==> src/rtl/mem_access_pkg.sv <==
// Shared definitions for the load/store memory access controller.
//   WORD_BYTES : bytes per memory word (little-endian 64-bit word)
//   ADDR_W     : request/memory address width
//   DATA_W     : data word width
//   state_t    : controller FSM states
//   status_t   : response status codes (OK / ADR / MIS)
package mem_access_pkg;

  localparam int WORD_BYTES = 8;
  localparam int ADDR_W     = 64;
  localparam int DATA_W     = 64;

  typedef enum logic [1:0] {
    ST_IDLE   = 2'd0,
    ST_ACCESS = 2'd1,
    ST_RESP   = 2'd2
  } state_t;

  typedef enum logic [1:0] {
    STAT_OK  = 2'd0,
    STAT_ADR = 2'd1,
    STAT_MIS = 2'd2
  } status_t;

endpackage

==> src/rtl/mem_addr_check.sv <==
// Combinational address qualification for one 8-byte access.
// Optional feature macro: MEM_ACCESS_ALIGN_CHECK_EN (adds misalignment check).
// Ports:
//   address : byte address of the requested 8-byte word
//   status  : STAT_OK, STAT_ADR (word would run past memory end) or
//             STAT_MIS (not 8-byte aligned, only with the macro defined)
module mem_addr_check
  import mem_access_pkg::*;
#(
  parameter int MEM_BYTES = 128
) (
  input  logic [ADDR_W-1:0] address,
  output status_t           status
);

  // Highest address at which a whole word still fits. Unsigned 64-bit
  // compare, so addresses close to 2^64 can never wrap into range.
  localparam logic [ADDR_W-1:0] LAST_WORD = ADDR_W'(MEM_BYTES - WORD_BYTES);

  always_comb begin
    status = STAT_OK;
    if (address > LAST_WORD) begin
      status = STAT_ADR;
    end
`ifdef MEM_ACCESS_ALIGN_CHECK_EN
    else if (address[2:0] != 3'b000) begin
      status = STAT_MIS;
    end
`endif
  end

endmodule

==> src/rtl/mem_access_ctrl.sv <==
// Single-outstanding load/store controller in front of a data memory with
// combinational read and posedge write.
// Optional feature macro: MEM_ACCESS_ALIGN_CHECK_EN (reject misaligned words).
// Ports:
//   clock, reset            : sole clock, asynchronous active-high reset
//   reqValid/reqReady       : request handshake (ready only in IDLE)
//   reqWrite, reqAddress,
//   reqData                 : request kind, byte address, store data
//   memAddress, memWriteData,
//   memWrite, memRead       : registered memory strobes, live only in ACCESS
//   memReadData             : memory read data (combinational)
//   respValid/respReady     : response handshake (valid only in RESP)
//   respData, respStatus    : load data (0 otherwise) and status code
//   adrErrCount             : saturating count of non-OK responses
module mem_access_ctrl
  import mem_access_pkg::*;
#(
  parameter int MEM_BYTES = 128
) (
  input  logic              clock,
  input  logic              reset,
  input  logic              reqValid,
  input  logic              reqWrite,
  input  logic [ADDR_W-1:0] reqAddress,
  input  logic [DATA_W-1:0] reqData,
  output logic              reqReady,
  output logic [ADDR_W-1:0] memAddress,
  output logic [DATA_W-1:0] memWriteData,
  output logic              memWrite,
  output logic              memRead,
  input  logic [DATA_W-1:0] memReadData,
  output logic              respValid,
  output logic [DATA_W-1:0] respData,
  output logic [1:0]        respStatus,
  input  logic              respReady,
  output logic [7:0]        adrErrCount
);

  state_t  state;
  state_t  state_next;
  status_t chk_status;

  logic accept_ok;
  logic accept_err;
  logic access_end;
  logic resp_done;

  mem_addr_check #(
    .MEM_BYTES(MEM_BYTES)
  ) u_addr_check (
    .address(reqAddress),
    .status (chk_status)
  );

  function automatic logic [7:0] sat_inc8(input logic [7:0] value);
    return (value == 8'hFF) ? value : value + 8'd1;
  endfunction

  always_ff @(posedge clock or posedge reset) begin
    if (reset) begin
      state <= ST_IDLE;
    end else begin
      state <= state_next;
    end
  end

  always_comb begin
    state_next = state;
    case (state)
      ST_IDLE: begin
        if (reqValid) begin
          state_next = (chk_status == STAT_OK) ? ST_ACCESS : ST_RESP;
        end
      end
      ST_ACCESS: state_next = ST_RESP;
      ST_RESP: begin
        if (respReady) begin
          state_next = ST_IDLE;
        end
      end
      default: state_next = ST_IDLE;
    endcase
  end

  // reqValid is only looked at in IDLE and respReady only in RESP.
  always_comb begin
    reqReady   = (state == ST_IDLE);
    accept_ok  = reqReady && reqValid && (chk_status == STAT_OK);
    accept_err = reqReady && reqValid && (chk_status != STAT_OK);
    access_end = (state == ST_ACCESS);
    resp_done  = (state == ST_RESP) && respReady;
  end

  // Stage 1: memory strobes, set on acceptance and live for exactly the
  // ACCESS cycle. Async reset drops a pending store before its write edge.
  always_ff @(posedge clock or posedge reset) begin
    if (reset) begin
      memAddress   <= '0;
      memWriteData <= '0;
      memWrite     <= 1'b0;
      memRead      <= 1'b0;
    end else if (accept_ok) begin
      memAddress   <= reqAddress;
      memWriteData <= reqData;
      memWrite     <= reqWrite;
      memRead      <= !reqWrite;
    end else begin
      memAddress   <= '0;
      memWriteData <= '0;
      memWrite     <= 1'b0;
      memRead      <= 1'b0;
    end
  end

  // Stage 2: response register, loaded on entry to RESP and held until the
  // consumer takes it. memRead still identifies a load on the ACCESS edge.
  always_ff @(posedge clock or posedge reset) begin
    if (reset) begin
      respValid  <= 1'b0;
      respData   <= '0;
      respStatus <= STAT_OK;
    end else if (accept_err) begin
      respValid  <= 1'b1;
      respData   <= '0;
      respStatus <= chk_status;
    end else if (access_end) begin
      respValid  <= 1'b1;
      respData   <= memRead ? memReadData : '0;
      respStatus <= STAT_OK;
    end else if (resp_done) begin
      respValid  <= 1'b0;
      respData   <= '0;
      respStatus <= STAT_OK;
    end
  end

  // Only rejected requests enter RESP with a non-zero status.
  always_ff @(posedge clock or posedge reset) begin
    if (reset) begin
      adrErrCount <= 8'd0;
    end else if (accept_err) begin
      adrErrCount <= sat_inc8(adrErrCount);
    end
  end

endmodule

==> config.mk <==
export PLATFORM = asap7
export DESIGN_NAME = mem_access_ctrl
export DESIGN_NICKNAME = d
export VERILOG_FILES = /design/src/rtl/mem_access_pkg.sv /design/src/rtl/mem_addr_check.sv /design/src/rtl/mem_access_ctrl.sv
export SDC_FILE = /design/constraint.sdc
export NUM_CORES = 1
export LEC_CHECK = 0
export ABC_AREA = 1
export BUFFER_PORTS_ARGS = -buffer_cell BUFx2_ASAP7_75t_R
export CORE_MARGIN = 3
export CORE_UTILIZATION = 51
export CORNER = BC
export DETAILED_ROUTE_END_ITERATION = 8
export PLACE_DENSITY = 0.87
export SYNTH_ARGS = -nofsm -noshare
export SYNTH_HDL_FRONTEND = slang
export SYNTH_SLANG_ARGS = --single-unit
==> constraint.sdc <==
# times in ps, capacitances in fF
create_clock -name clock -period 940 [get_ports clock]
set_clock_uncertainty 20 [all_clocks]
set_input_delay 141 -clock clock [delete_from_list [all_inputs] [get_ports clock]]
set_output_delay 141 -clock clock [all_outputs]
set_load 1 [all_outputs]
-- Word level (Yosys, flattened, before mapping)
Index checks and enable logic that the tools add are counted.
Widths: inputs -> output; s select.
- bitwise operators: 1
- $lt $le $gt $ge: 1
- eq/ne operators: 5
- multiplexer cells: 19
- reduce and logical (&&, ||, !) cells: 11
- add/subtract/negate cells: 1
- operator list (operator ; count):
    $mux 64 ; 6
    $gt 64x7->1 const B ; 1
    $mux 2 ; 6
    $add 8x1->8 const B ; 1
    $eq 8x8->1 const B ; 1
    $mux 1 ; 6
    $pmux 2 s3 ; 1
    $logic_and 1x1->1 ; 4
    $logic_not 2->1 ; 2
    $ne 2x2->1 const B ; 2
    $reduce_and 2->1 ; 2
    $reduce_bool 3->1 ; 1
    $eq 2x1->1 const B ; 1
    $eq 2x2->1 const B ; 1
    $reduce_bool 2->1 ; 1
    $logic_not 1->1 ; 1
    $not 1->1 ; 1
- word-level logic and storage cells: 47
- bits in registers: 207
- output and inout port bits: 206
- input port bits: 197

-- Logic depth before layout (Yosys ltp)
Gate-level depths: netlist of the first run.
- depth in word-level cells: 6
- gate-level depth with buffers: 12
- depth with buffers taken out: 9

-- By module
A second synthesis of the first run with hierarchy kept.
- cell total of the unflattened synthesis: 842
- area, all modules: 128.158 µm²
- modules (own cells, without submodules) (module ; area each (µm²) ; seq. area each (µm²) ; instances ; cells each):
    mem_access_ctrl ; 122.341 ; 78.470 ; 1 ; 777
    mem_addr_check ; 5.817 ; 0.000 ; 1 ; 65

-- Worst setup path after synthesis of the first run
OpenSTA, ideal clock, no wires.
- path kind: input-to-reg
- start point: input reqAddress[52]
- end point: register respData[0]
- library setup time: 15.3 ps
- arrival time: 276.5 ps
- buffers on the path: 3
- stages: 12
- setup slack: 628.3 ps
- data required time: 904.7 ps
- cells stage by stage: NOR2x1 > NAND2x2 > NOR2x2 > NAND2x2 > NOR2x1 > NAND2x1 > OAI21x1 > BUFx6f > NAND3x2 > BUFx12f > BUFx12f > OAI21x1
- word-level cells in the longest chain between the ends: 5
- elaborated cells between the ends (all ways): 6
- those cells by class: order compare (1); mux (2); reduce/logical (3)
- ends and longest elaborated chain (what ; RTL line ; text):
    from (decl) ; mem_access_ctrl.sv:24 ; input logic [ADDR_W-1:0] reqAddress,
    $gt 64x7->1 (*) ; mem_addr_check.sv:22 ; if (address > LAST_WORD) begin
    $mux 1 (*) ; mem_addr_check.sv:22 ;
    $reduce_bool 2->1 (*) ; mem_access_ctrl.sv:89 ; accept_err = reqReady && reqValid && (chk_status != STAT_OK);
    $logic_and 1x1->1 (*) ; mem_access_ctrl.sv:89 ;
    $reduce_bool 3->1 (no source line) or $mux 64 (tied branches) ; - ;
    to (signal assigned) ; mem_access_ctrl.sv:128 ; respData <= memRead ? memReadData : '0;
    to (decl) ; mem_access_ctrl.sv:33 ; output logic [DATA_W-1:0] respData,
Every way passes the cells marked *; elsewhere a longest branch is shown, timed or not.
A chain may end at the register's enable or synchronous reset.

-- Worst setup path in the final report of the first run
- start point: input reqAddress[7]
- end point: register respData[0]
Same word-level chain as after synthesis.

==> results.ini, run 1 <==
[status]
outcome = completed

[finish]
synth_to_layout_area_growth_pct = 36.6
final-seq-area_um2 = 56.5
layout_net_count = 1379
insertedDiodeCount = 0
postLayoutCellArea_um2 = 138
final_std_cells_w_o_fill = 1297
fillers = 911
multiInputGateArea_um2 = 30.5
post_route_cells_drive_above_1_share_pct = 39.8

[clock_network]
cts_made_buffers = 17
ctsLongestPathBuffers = 2
cts-resized-gates = 0
htree_levels = 4
clock_tree_root = BUFx4
worst_skew_pair.late_latency_ps = 63
clk_pin_slew_worst_paths_ps = 14
tritoncts = done
postCtsHoldBufs = 0
cts_setup_buffers = 0
clock-sinks = 149

[detailed_routing]
m2Wirelength_um = 753
drt-pass1-iter-count = 4
vias_per_cell = 5.58
routedWlPerCell_um = 2.40
routed-via-count = 7232
drt.antenna.violating_nets = 0
detailroute.wirelength.m3_um = 1200
drt_iter0_markers = 199
routed-wl-m4_um = 674
post_route_drc = 0
routed_wirelength_um = 3110

[die]
die_w_um = 20.1
floorplan.die.height_um = 20.1
design.portCount = 403
core_area_um2 = 193
rows = 51
start_util_pct = 52.2
die_area_um2 = 403

[timing]
rsz0062_at_grt = no
setup-violations-final = 0
finalMaxSlewViolations = 0
worst-slew-pin-transition_ps = 227
max_slew_headroom_at_the_worst_pin_pct = 29.1
setup_tns_ps = 0
layout_min_cycle_time_ps = 378
report.final.hold_viol_count = 0
timing.fmax_mhz = 2640
fin_ws_ps = 562
min_period_over_period_pct = 40.2
hold-worst-slack_ps = 17.9

[synth]
synth.top_cell.area_share_pct = 56.0
synth_seq_area_share_pct = 56.0
yosysWarningCount = 1
yosys.area.top_type = DFFASRHQNx1
yosys.cell_types.count = 24
syn-mean-instance-area_um2 = 0.146
netlist_top_cells_area = DFFASRHQNx1 (56%), OAI21x1 (9.1%), NAND2x1 (7.2%)
postSynth.asyncResetShare_pct = 100
yosys_most_used_dff = DFFASRHQNx1
netlist_area_um2 = 101
synth-seq-cells = 149
syn-instance-count = 690
post-synth-top-count-cell = INVx1
synth_common_cells = INVx1 (155), DFFASRHQNx1 (149), NAND2x1 (83), OAI21x1 (79), AND2x2 (78)

[setup_path]
cp_data_arrival_time_ps = 400
highest_fanout_seen_on_the_critical_path = 57
timing.critical_path.required_ps = 962
crit_path_start_kind = input pin
worst-path-buf-inv = 4
cp_cell_sequence = BUFx2, INVx1, NAND3x1, NOR3x1, INVx1, NAND2x1, OAI21x1, NAND3x2, BUFx3, OAI21x1
critical_path.max_stage_delay_ps = 63
worst_path_dominant_cell_family = buffers and inverters
critical-path-slowest-cell = BUFx3
crit_path_end_kind = flip-flop
worst-setup-path-type = input pin to flip-flop

[hold_path]
hp-class = flip-flop to flip-flop

[pwr]
irDropWorstVdd_mv = 1.47
powerDensity_nw_per_um2 = 3250
p_leak_nw = 64.1

[grt]
number_of_global_route_vias_before_repair = 7040
grt_max_degree = 81
globalRouteTotalUtil_pct = 9.15
grt.overflow.total = 0
wire_length_of_the_first_global_routing_pass_um = 4420

[placement]
place_area_um2 = 131
final_replace_weighted_congestion = 0.544
numPortBuffers = 344
numPlacedInstances = 1265
dp_worst_setup_slack_ps = 508
dp.final_hpwl_um = 2710

[run]
max_cap_viol_count = 0

sequential cells by signal (all words and copies together) (netlist names):
| name | count |
|---|---|
| adrErrCount | 8 |
| memAddress | 7 |
| memRead | 1 |
| memWrite | 1 |
| memWriteData | 64 |
| respData | 64 |
| respStatus | 1 |
| respValid | 1 |
| state | 2 |
per-layer routing:
metal	part of all wire (%)	global-route usage, %
M2	24	13.6
M3	38	15.1
M5	15	7.95
M4	22	9.79
M6	0.096	0
M7	0	0
cells by family after synthesis:
kind of cell | synth area share [%]
flip-flops | 56.0
XOR/XNOR | 1.11
buffers and inverters | 13.8
AO/OA/AOI/OAI | 9.42
other | 0.0867
AND/OR/NAND/NOR | 19.6
area by class of cell:
type	count	area share (%)
clock inverters	14	2.15
well taps	102	2.16
multi-input cells	303	22.1
inverters	156	4.98
repair buffers	348	18.5
tie cells	207	6.57
clock buffers	18	2.57
flip-flops and latches	149	41.0
worst reg2reg max path: stages, from the launching register on:
cell and delay (ps):
DFFASRHQNx1 53, AND3x1 30, OAI21x1 40, NAND3x2 43
BUFx3 71, OAI21x1 41
path summary, 6_finish.rpt:
path                                from          endpoint  slack (ps)  cells after the start
max in group asynchronous          reset     memAddress[0]         643                      3
min reg2reg                 respData[25]      respData[25]          18                      1
min                         respData[25]      respData[25]          18                      1
min in group asynchronous          reset  memWriteData[26]          81                      2
max                        reqAddress[7]       respData[0]         562                     10
max reg2reg                     state[1]       respData[0]         633                      5
layout by cell type, fill, tap and decap left out, types with 4 or more instances in the layout:
cell type     netlist  final
AND2x2             78     78
BUFx10              0     16
BUFx2              72    344
BUFx3               1      4
CKINVDCx5p33        0      4
DFFASRHQNx1       149    149
INVx1             155    154
INVx5               0      5
NAND2x1            83     83
NAND2x2             4      4
NOR2x1             36     35
NOR2x2              3      4
NOR3x1              4      4
OAI21x1            79     79
TIEHIx1             1    149
TIELOx1             1     58
XOR2x2              6      6
power breakdown:
part | switching [mW] | internal (mW)
Clock | 0.111 | 0.118
Combinational | 0.0424 | 0.0316
Sequential | 0.00489 | 0.140
per-stage QoR:
step	power, mW	util (%)
floorplan	0.205	-
global placement	0.221	67.9
detailed placement	0.222	67.9
CTS	0.450	71.3
global route	0.462	71.3
finish	0.448	71.3
(Power assumes the default switching activity.)
==> inputs of run 2 (changes only) <==
--- a/config.mk
+++ b/config.mk
@@ -8,10 +8,10 @@
 export ABC_AREA = 1
 export BUFFER_PORTS_ARGS = -buffer_cell BUFx2_ASAP7_75t_R
 export CORE_MARGIN = 3
-export CORE_UTILIZATION = 51
+export CORE_UTILIZATION = 47
 export CORNER = BC
 export DETAILED_ROUTE_END_ITERATION = 8
-export PLACE_DENSITY = 0.87
+export PLACE_DENSITY = 0.81
 export SYNTH_ARGS = -nofsm -noshare
 export SYNTH_HDL_FRONTEND = slang
 export SYNTH_SLANG_ARGS = --single-unit
==> constraint.sdc (replaced) <==
# times in ps, capacitances in fF
create_clock -name clock -period 370 [get_ports clock]
set_clock_uncertainty 20 [all_clocks]
set_input_delay 55.5 -clock clock [delete_from_list [all_inputs] [get_ports clock]]
set_output_delay 55.5 -clock clock [all_outputs]
set_load 1 [all_outputs]
==> results.ini, run 2 (synthesis results as in run 1) <==
[status]
outcome = completed

[finish]
final-seq-area_um2 = 56.5  ; unchanged
fillers = 835  ; -8.3%
insertedDiodeCount = 0  ; unchanged
synth_to_layout_area_growth_pct = 57.5
layout_commonest_cell = BUFx2
post_route_cells_drive_above_1_share_pct = 51.3  ; +11 points
largest_registers = memWriteData x64, respData x64, adrErrCount x8
layout_net_count = 1659  ; +20%
multiInputGateArea_um2 = 30.5  ; unchanged
most-common-layout-cells = BUFx2 (619), INVx1 (154), DFFASRHQNx1 (149), TIEHIx1 (149), NAND2x1 (83)

[timing]
max_slew_headroom_at_the_worst_pin_pct = 43.8  ; +15 points
report.final.hold_viol_count = 0  ; unchanged
setup-violations-final = 0  ; unchanged
fin_ws_ps = 127  ; -435 ps
min_period_over_period_pct = 65.6
rsz0062_at_grt = no
timing.fmax_mhz = 4120
worst-slew-pin-transition_ps = 180  ; -47.0 ps
layout_min_cycle_time_ps = 243
finalMaxSlewViolations = 0  ; unchanged
setup_tns_ps = 0  ; unchanged

[detailed_routing]
drt-pass1-iter-count = 4  ; unchanged
routedWlPerCell_um = 2.39  ; -0.43%
routed_wirelength_um = 3780  ; +21%
routed-via-count = 8948  ; +24%
post_route_drc = 0  ; unchanged
vias_per_cell = 5.66  ; +1.5%
drt.antenna.violating_nets = 0  ; unchanged
drt_iter0_markers = 153  ; -23%

[clock_network]
htree_levels = 4  ; unchanged
worst_skew_pair.late_latency_ps = 62  ; about the same
ctsLongestPathBuffers = 2  ; unchanged
postCtsHoldBufs = 262  ; +262
cts_setup_buffers = 0  ; unchanged
clk_pin_slew_worst_paths_ps = 16  ; +3 ps
clock-sinks = 149  ; unchanged
cts-resized-gates = 0  ; unchanged
cts_made_buffers = 17  ; unchanged
clock_tree_root = BUFx4
tritoncts = done

[pwr]
p_leak_nw = 76.9  ; +20%
powerDensity_nw_per_um2 = 7620  ; +130%
power_after_layout_mw = 1.21  ; +170%
irDropWorstVdd_mv = 4.85  ; +230%

[placement]
numPortBuffers = 344  ; unchanged
final_replace_weighted_congestion = 0.548  ; +0.72%
dp.final_hpwl_um = 2730  ; +0.62%
dp_worst_setup_slack_ps = 101  ; -408 ps

[setup_path]
critical-path-slowest-cell = DFFASRHQNx1
r2r-end = respData[25]
critical_path.max_stage_delay_ps = 46  ; -17 ps
cp_cell_sequence = INVx1, NAND2x1, NOR2x2, BUFx6f, NAND2x1, OAI21x1
timing.critical_path.required_ps = 403  ; -559 ps
highest_fanout_seen_on_the_critical_path = 33  ; -42%
worst-setup-path-type = flip-flop to flip-flop
regToRegStartpoint = state[0]
crit_path_start_kind = flip-flop
crit_path_end_kind = flip-flop
worst_path_most_repeated_cell = NAND2x1
cp_data_arrival_time_ps = 276  ; -124 ps
reg2reg_setup_slack_ps = 127  ; -506 ps
rr_worst_depth = 6  ; +1

[die]
core_area_um2 = 209  ; +7.9%
die_w_um = 20.7  ; +2.9%
design.portCount = 403  ; unchanged
die_area_um2 = 426  ; +5.9%
floorplan.die.height_um = 20.7  ; +2.9%
start_util_pct = 48.4  ; -3.8 points
rows = 53  ; +3.9%

[run]
max_cap_viol_count = 0  ; unchanged

[grt]
grt.overflow.total = 0  ; unchanged
number_of_global_route_vias_before_repair = 8830  ; +25%
wire_length_of_the_first_global_routing_pass_um = 5350  ; +21%
globalRouteTotalUtil_pct = 10.3  ; +1.2 points
grt_max_degree = 75  ; -7.4%

[hold_path]
hp-class = input pin to async pin

==> run 2: how the worst max path moves through the flow <==
stage,end,depth (start not counted),start,slack [ps]
CTS,respData[3],6,state[0],135
floorplan,adrErrCount[0],1,reset,16
global route,respData[1],6,state[0],121
finish,respData[25],6,state[0],127
global placement,respData[33],11,reqAddress[22],104
detailed placement,respData[37],11,reqAddress[22],101
==> run 2: layout make-up <==
class	count	share of cell area (%)
clock buffers	18	2.17
well taps	106	1.95
inverters	156	4.32
clock inverters	14	2.02
repair buffers	628	29.1
tie cells	207	5.70
multi-input cells	303	19.2
flip-flops and latches	149	35.5
==> run 2: through the flow <==
stage | area, um^2 | hold WS, ps | utilization [%] | cells
floorplan | 110 | 16.9 | - | 895
global placement | 132 | 17.8 | 63.4 | 1275
detailed placement | 132 | 18.0 | 63.4 | 1275
CTS | 158 | -13.9 | 75.7 | 1569
global route | 159 | 1.51 | 76.2 | 1581
finish | 159 | 4.93 | 76.2 | 1581
==> run 2: report_power, final <==
group | internal, mW | switching [mW] | total [mW]
clock network | 0.292 | 0.289 | 0.581
registers | 0.355 | 0.0119 | 0.367
logic | 0.133 | 0.131 | 0.264
total | 0.779 | 0.432 | 1.21
==> run 2: worst max-delay path, delay by kind of cell, from the launching register on <==
family / cells / cell delay [ps]
AOI/OAI and AO/OA: 1 / 12
DFF: 1 / 46
and+or+nand+nor: 3 / 89
buffers and inverters: 2 / 49
==> run 2: layer usage <==
layer	track usage (%)	up-vias	wire length [um]
M7	0	-	0
M6	0	4	0
M2	15.8	4531	889
M3	20.4	874	1750
M5	5.89	4	380
M1	-	3273	-
M4	9.20	262	758
==> inputs of run 3 (changes only) <==
==> constraint.sdc (replaced) <==
# times in ps, capacitances in fF
create_clock -name clock -period 233 [get_ports clock]
set_clock_uncertainty 20 [all_clocks]
set_input_delay 34.95 -clock clock [delete_from_list [all_inputs] [get_ports clock]]
set_output_delay 34.95 -clock clock [all_outputs]
set_load 1 [all_outputs]
==> results.ini, run 3 (synthesis results as in run 1) <==
[clock_network]
cts_made_buffers = 17  ; unchanged
clk_pin_slew_worst_paths_ps = 14  ; -2 ps
tritoncts = done
cts_setup_buffers = 0  ; unchanged
worst_skew_pair.late_latency_ps = 62  ; about the same
ctsLongestPathBuffers = 2  ; unchanged
clock-sinks = 149  ; unchanged
clock_tree_root = BUFx4
htree_levels = 4  ; unchanged

[placement]
dp.final_hpwl_um = 2800  ; +2.8%
final_replace_weighted_congestion = 0.549  ; about the same
numPlacedInstances = 1285  ; +0.78%
place_area_um2 = 133  ; +0.75%
numPortBuffers = 344  ; unchanged

[setup_path]
timing.critical_path.required_ps = 271  ; -133 ps
reg2reg_setup_slack_ps = 2  ; -125 ps
r2r-end = respData[34]
highest_fanout_seen_on_the_critical_path = 19  ; -42%
regToRegStartpoint = state[0]
rr_worst_depth = 8  ; +2
cp_data_arrival_time_ps = 268  ; -8 ps
crit_path_end_kind = flip-flop
worst-setup-path-type = flip-flop to flip-flop
startpoint = state[0]
crit_path_start_kind = flip-flop
critPathCapture = respData[34]

[die]
rows = 53  ; unchanged
die_w_um = 20.7  ; unchanged
start_util_pct = 48.4  ; unchanged
die_area_um2 = 426  ; unchanged
floorplan.die.height_um = 20.7  ; unchanged
design.portCount = 403  ; unchanged
core_area_um2 = 209  ; unchanged

[detailed_routing]
drt_iter0_markers = 273  ; +78%
routed_wirelength_um = 4920  ; +30%
routed-wl-m4_um = 816  ; +7.7%
post_route_drc = 0  ; unchanged
vias_per_cell = 5.90  ; +4.3%
drt.antenna.violating_nets = 0  ; unchanged
routedWlPerCell_um = 2.67  ; +12%
routed-via-count = 10900  ; +21%
m2Wirelength_um = 1140  ; +28%
detailroute.wirelength.m3_um = 2440  ; +40%
drt-pass1-iter-count = 4  ; unchanged

[grt]
globalRouteTotalUtil_pct = 10.7  ; +0.42 points
grt.overflow.total = 0  ; unchanged
wire_length_of_the_first_global_routing_pass_um = 5540  ; +3.4%
grt_max_degree = 43  ; -43%
number_of_global_route_vias_before_repair = 9028  ; +2.2%

[pwr]
irDropWorstVdd_mv = 7.53  ; +55%
powerDensity_nw_per_um2 = 11300  ; +48%
p_leak_nw = 95.3  ; +24%

[timing]
timing.fmax_mhz = 4330  ; +5.2%
worst-slew-pin-transition_ps = 73.5  ; -106 ps
max_slew_headroom_at_the_worst_pin_pct = 77.0  ; +33 points
rsz0062_at_grt = yes
setup-violations-final = 0  ; unchanged
layout_min_cycle_time_ps = 231  ; -12.0 ps
min_period_over_period_pct = 99.1  ; +33 points
report.final.hold_viol_count = 0  ; unchanged
finalMaxSlewViolations = 0  ; unchanged

[finish]
layout_net_count = 1919  ; +16%
most-common-layout-cells = BUFx2 (868), INVx1 (154), DFFASRHQNx1 (149), TIEHIx1 (149), NAND2x1 (83)
layout_commonest_cell = BUFx2
postLayoutCellArea_um2 = 177  ; +11%
final_std_cells_w_o_fill = 1840  ; +16%
insertedDiodeCount = 0  ; unchanged
largest_registers = memWriteData x64, respData x64, adrErrCount x8
post_route_cells_drive_above_1_share_pct = 58.6  ; +7.3 points
synth_to_layout_area_growth_pct = 75.2

[status]
outcome = completed

[run]
max_cap_viol_count = 0  ; unchanged

[hold_path]
hold_path.startpoint = memReadData[0]
hp-class = input pin to flip-flop

run 3: changes by cell type in the layout (fill, tap and decap cells not counted):
cell / before / now
BUFx2: 619 / 868
BUFx3: 4 / 12
CKINVDCx5p33: 5 / 0
BUFx6f: 6 / 8
BUFx8: 0 / 2
INVx3: 2 / 4
BUFx12: 0 / 1
CKINVDCx6p67: 2 / 1
CKINVDCx8: 1 / 0
INVx4: 0 / 1
INVx5: 5 / 6
NOR2x1: 35 / 34
NOR2x2: 4 / 5
run 3: critical path, stage by stage, from the launching register on:
cell and delay, ps:
DFFASRHQNx1 47, INVx1 14, NAND2x1 26, NOR2x2 19, BUFx3 36, NAND2x1 17, BUFx2 17, OAI21x1 9
BUFx2 15
run 3: what timing repair did:
action                                  in CTS  in global routing
hold endpoints to repair                   175                155
endpoints found under the setup margin       0                  3
gates resized for setup                      0                  1
hold buffers                               265                259
run 3: where the power goes:
| part | total [mW] | internal (mW) | switching [mW] |
|---|---|---|---|
| Sequential | 0.580 | 0.564 | 0.0160 |
| Clock | 0.939 | 0.505 | 0.434 |
| Combinational | 0.474 | 0.243 | 0.231 |
run 3: worst min path at each step:
stage / to / slack [ps] / cells past startpoint
global route: memWriteData[12] / 0.01 / 5
CTS: respData[49] / -36 / 3
detailed placement: respData[31] / 18 / 1
global placement: respData[5] / 18 / 1
floorplan: memAddress[0] / 16 / 1
finish: respData[0] / 2 / 6
run 3: metrics by stage:
stage               hold slack, ps  util, %  total power, mW  TNS [ps]  setup WS [ps]
floorplan                     16.4        -            0.826         0           14.2
global placement              17.7     63.9            0.912         0           13.0
detailed placement            18.0     63.9            0.916         0           11.2
CTS                          -35.6     75.6             1.88         0           8.61
global route                0.0142     84.7             2.04     -26.4          -6.95
finish                        2.07     84.7             1.99         0           2.21
run 3: area by class of cell:
class	count	area (um^2)
repair buffers	888	65.5
flip-flops and latches	149	56.5
fillers	697	31.9
multi-input cells	303	30.5
tie cells	207	9.05
inverters	156	6.87
clock buffers	20	3.95
well taps	106	3.09
clock inverters	11	1.27
run 3: per-layer routing:
| metal | track usage, % | share of wire [%] |
|---|---|---|
| M4 | 8.77 | 17 |
| M2 | 16.7 | 23 |
| M6 | 0 | 0.061 |
| M3 | 20.8 | 50 |
| M5 | 7.24 | 10 |
| M7 | 0 | 0 |
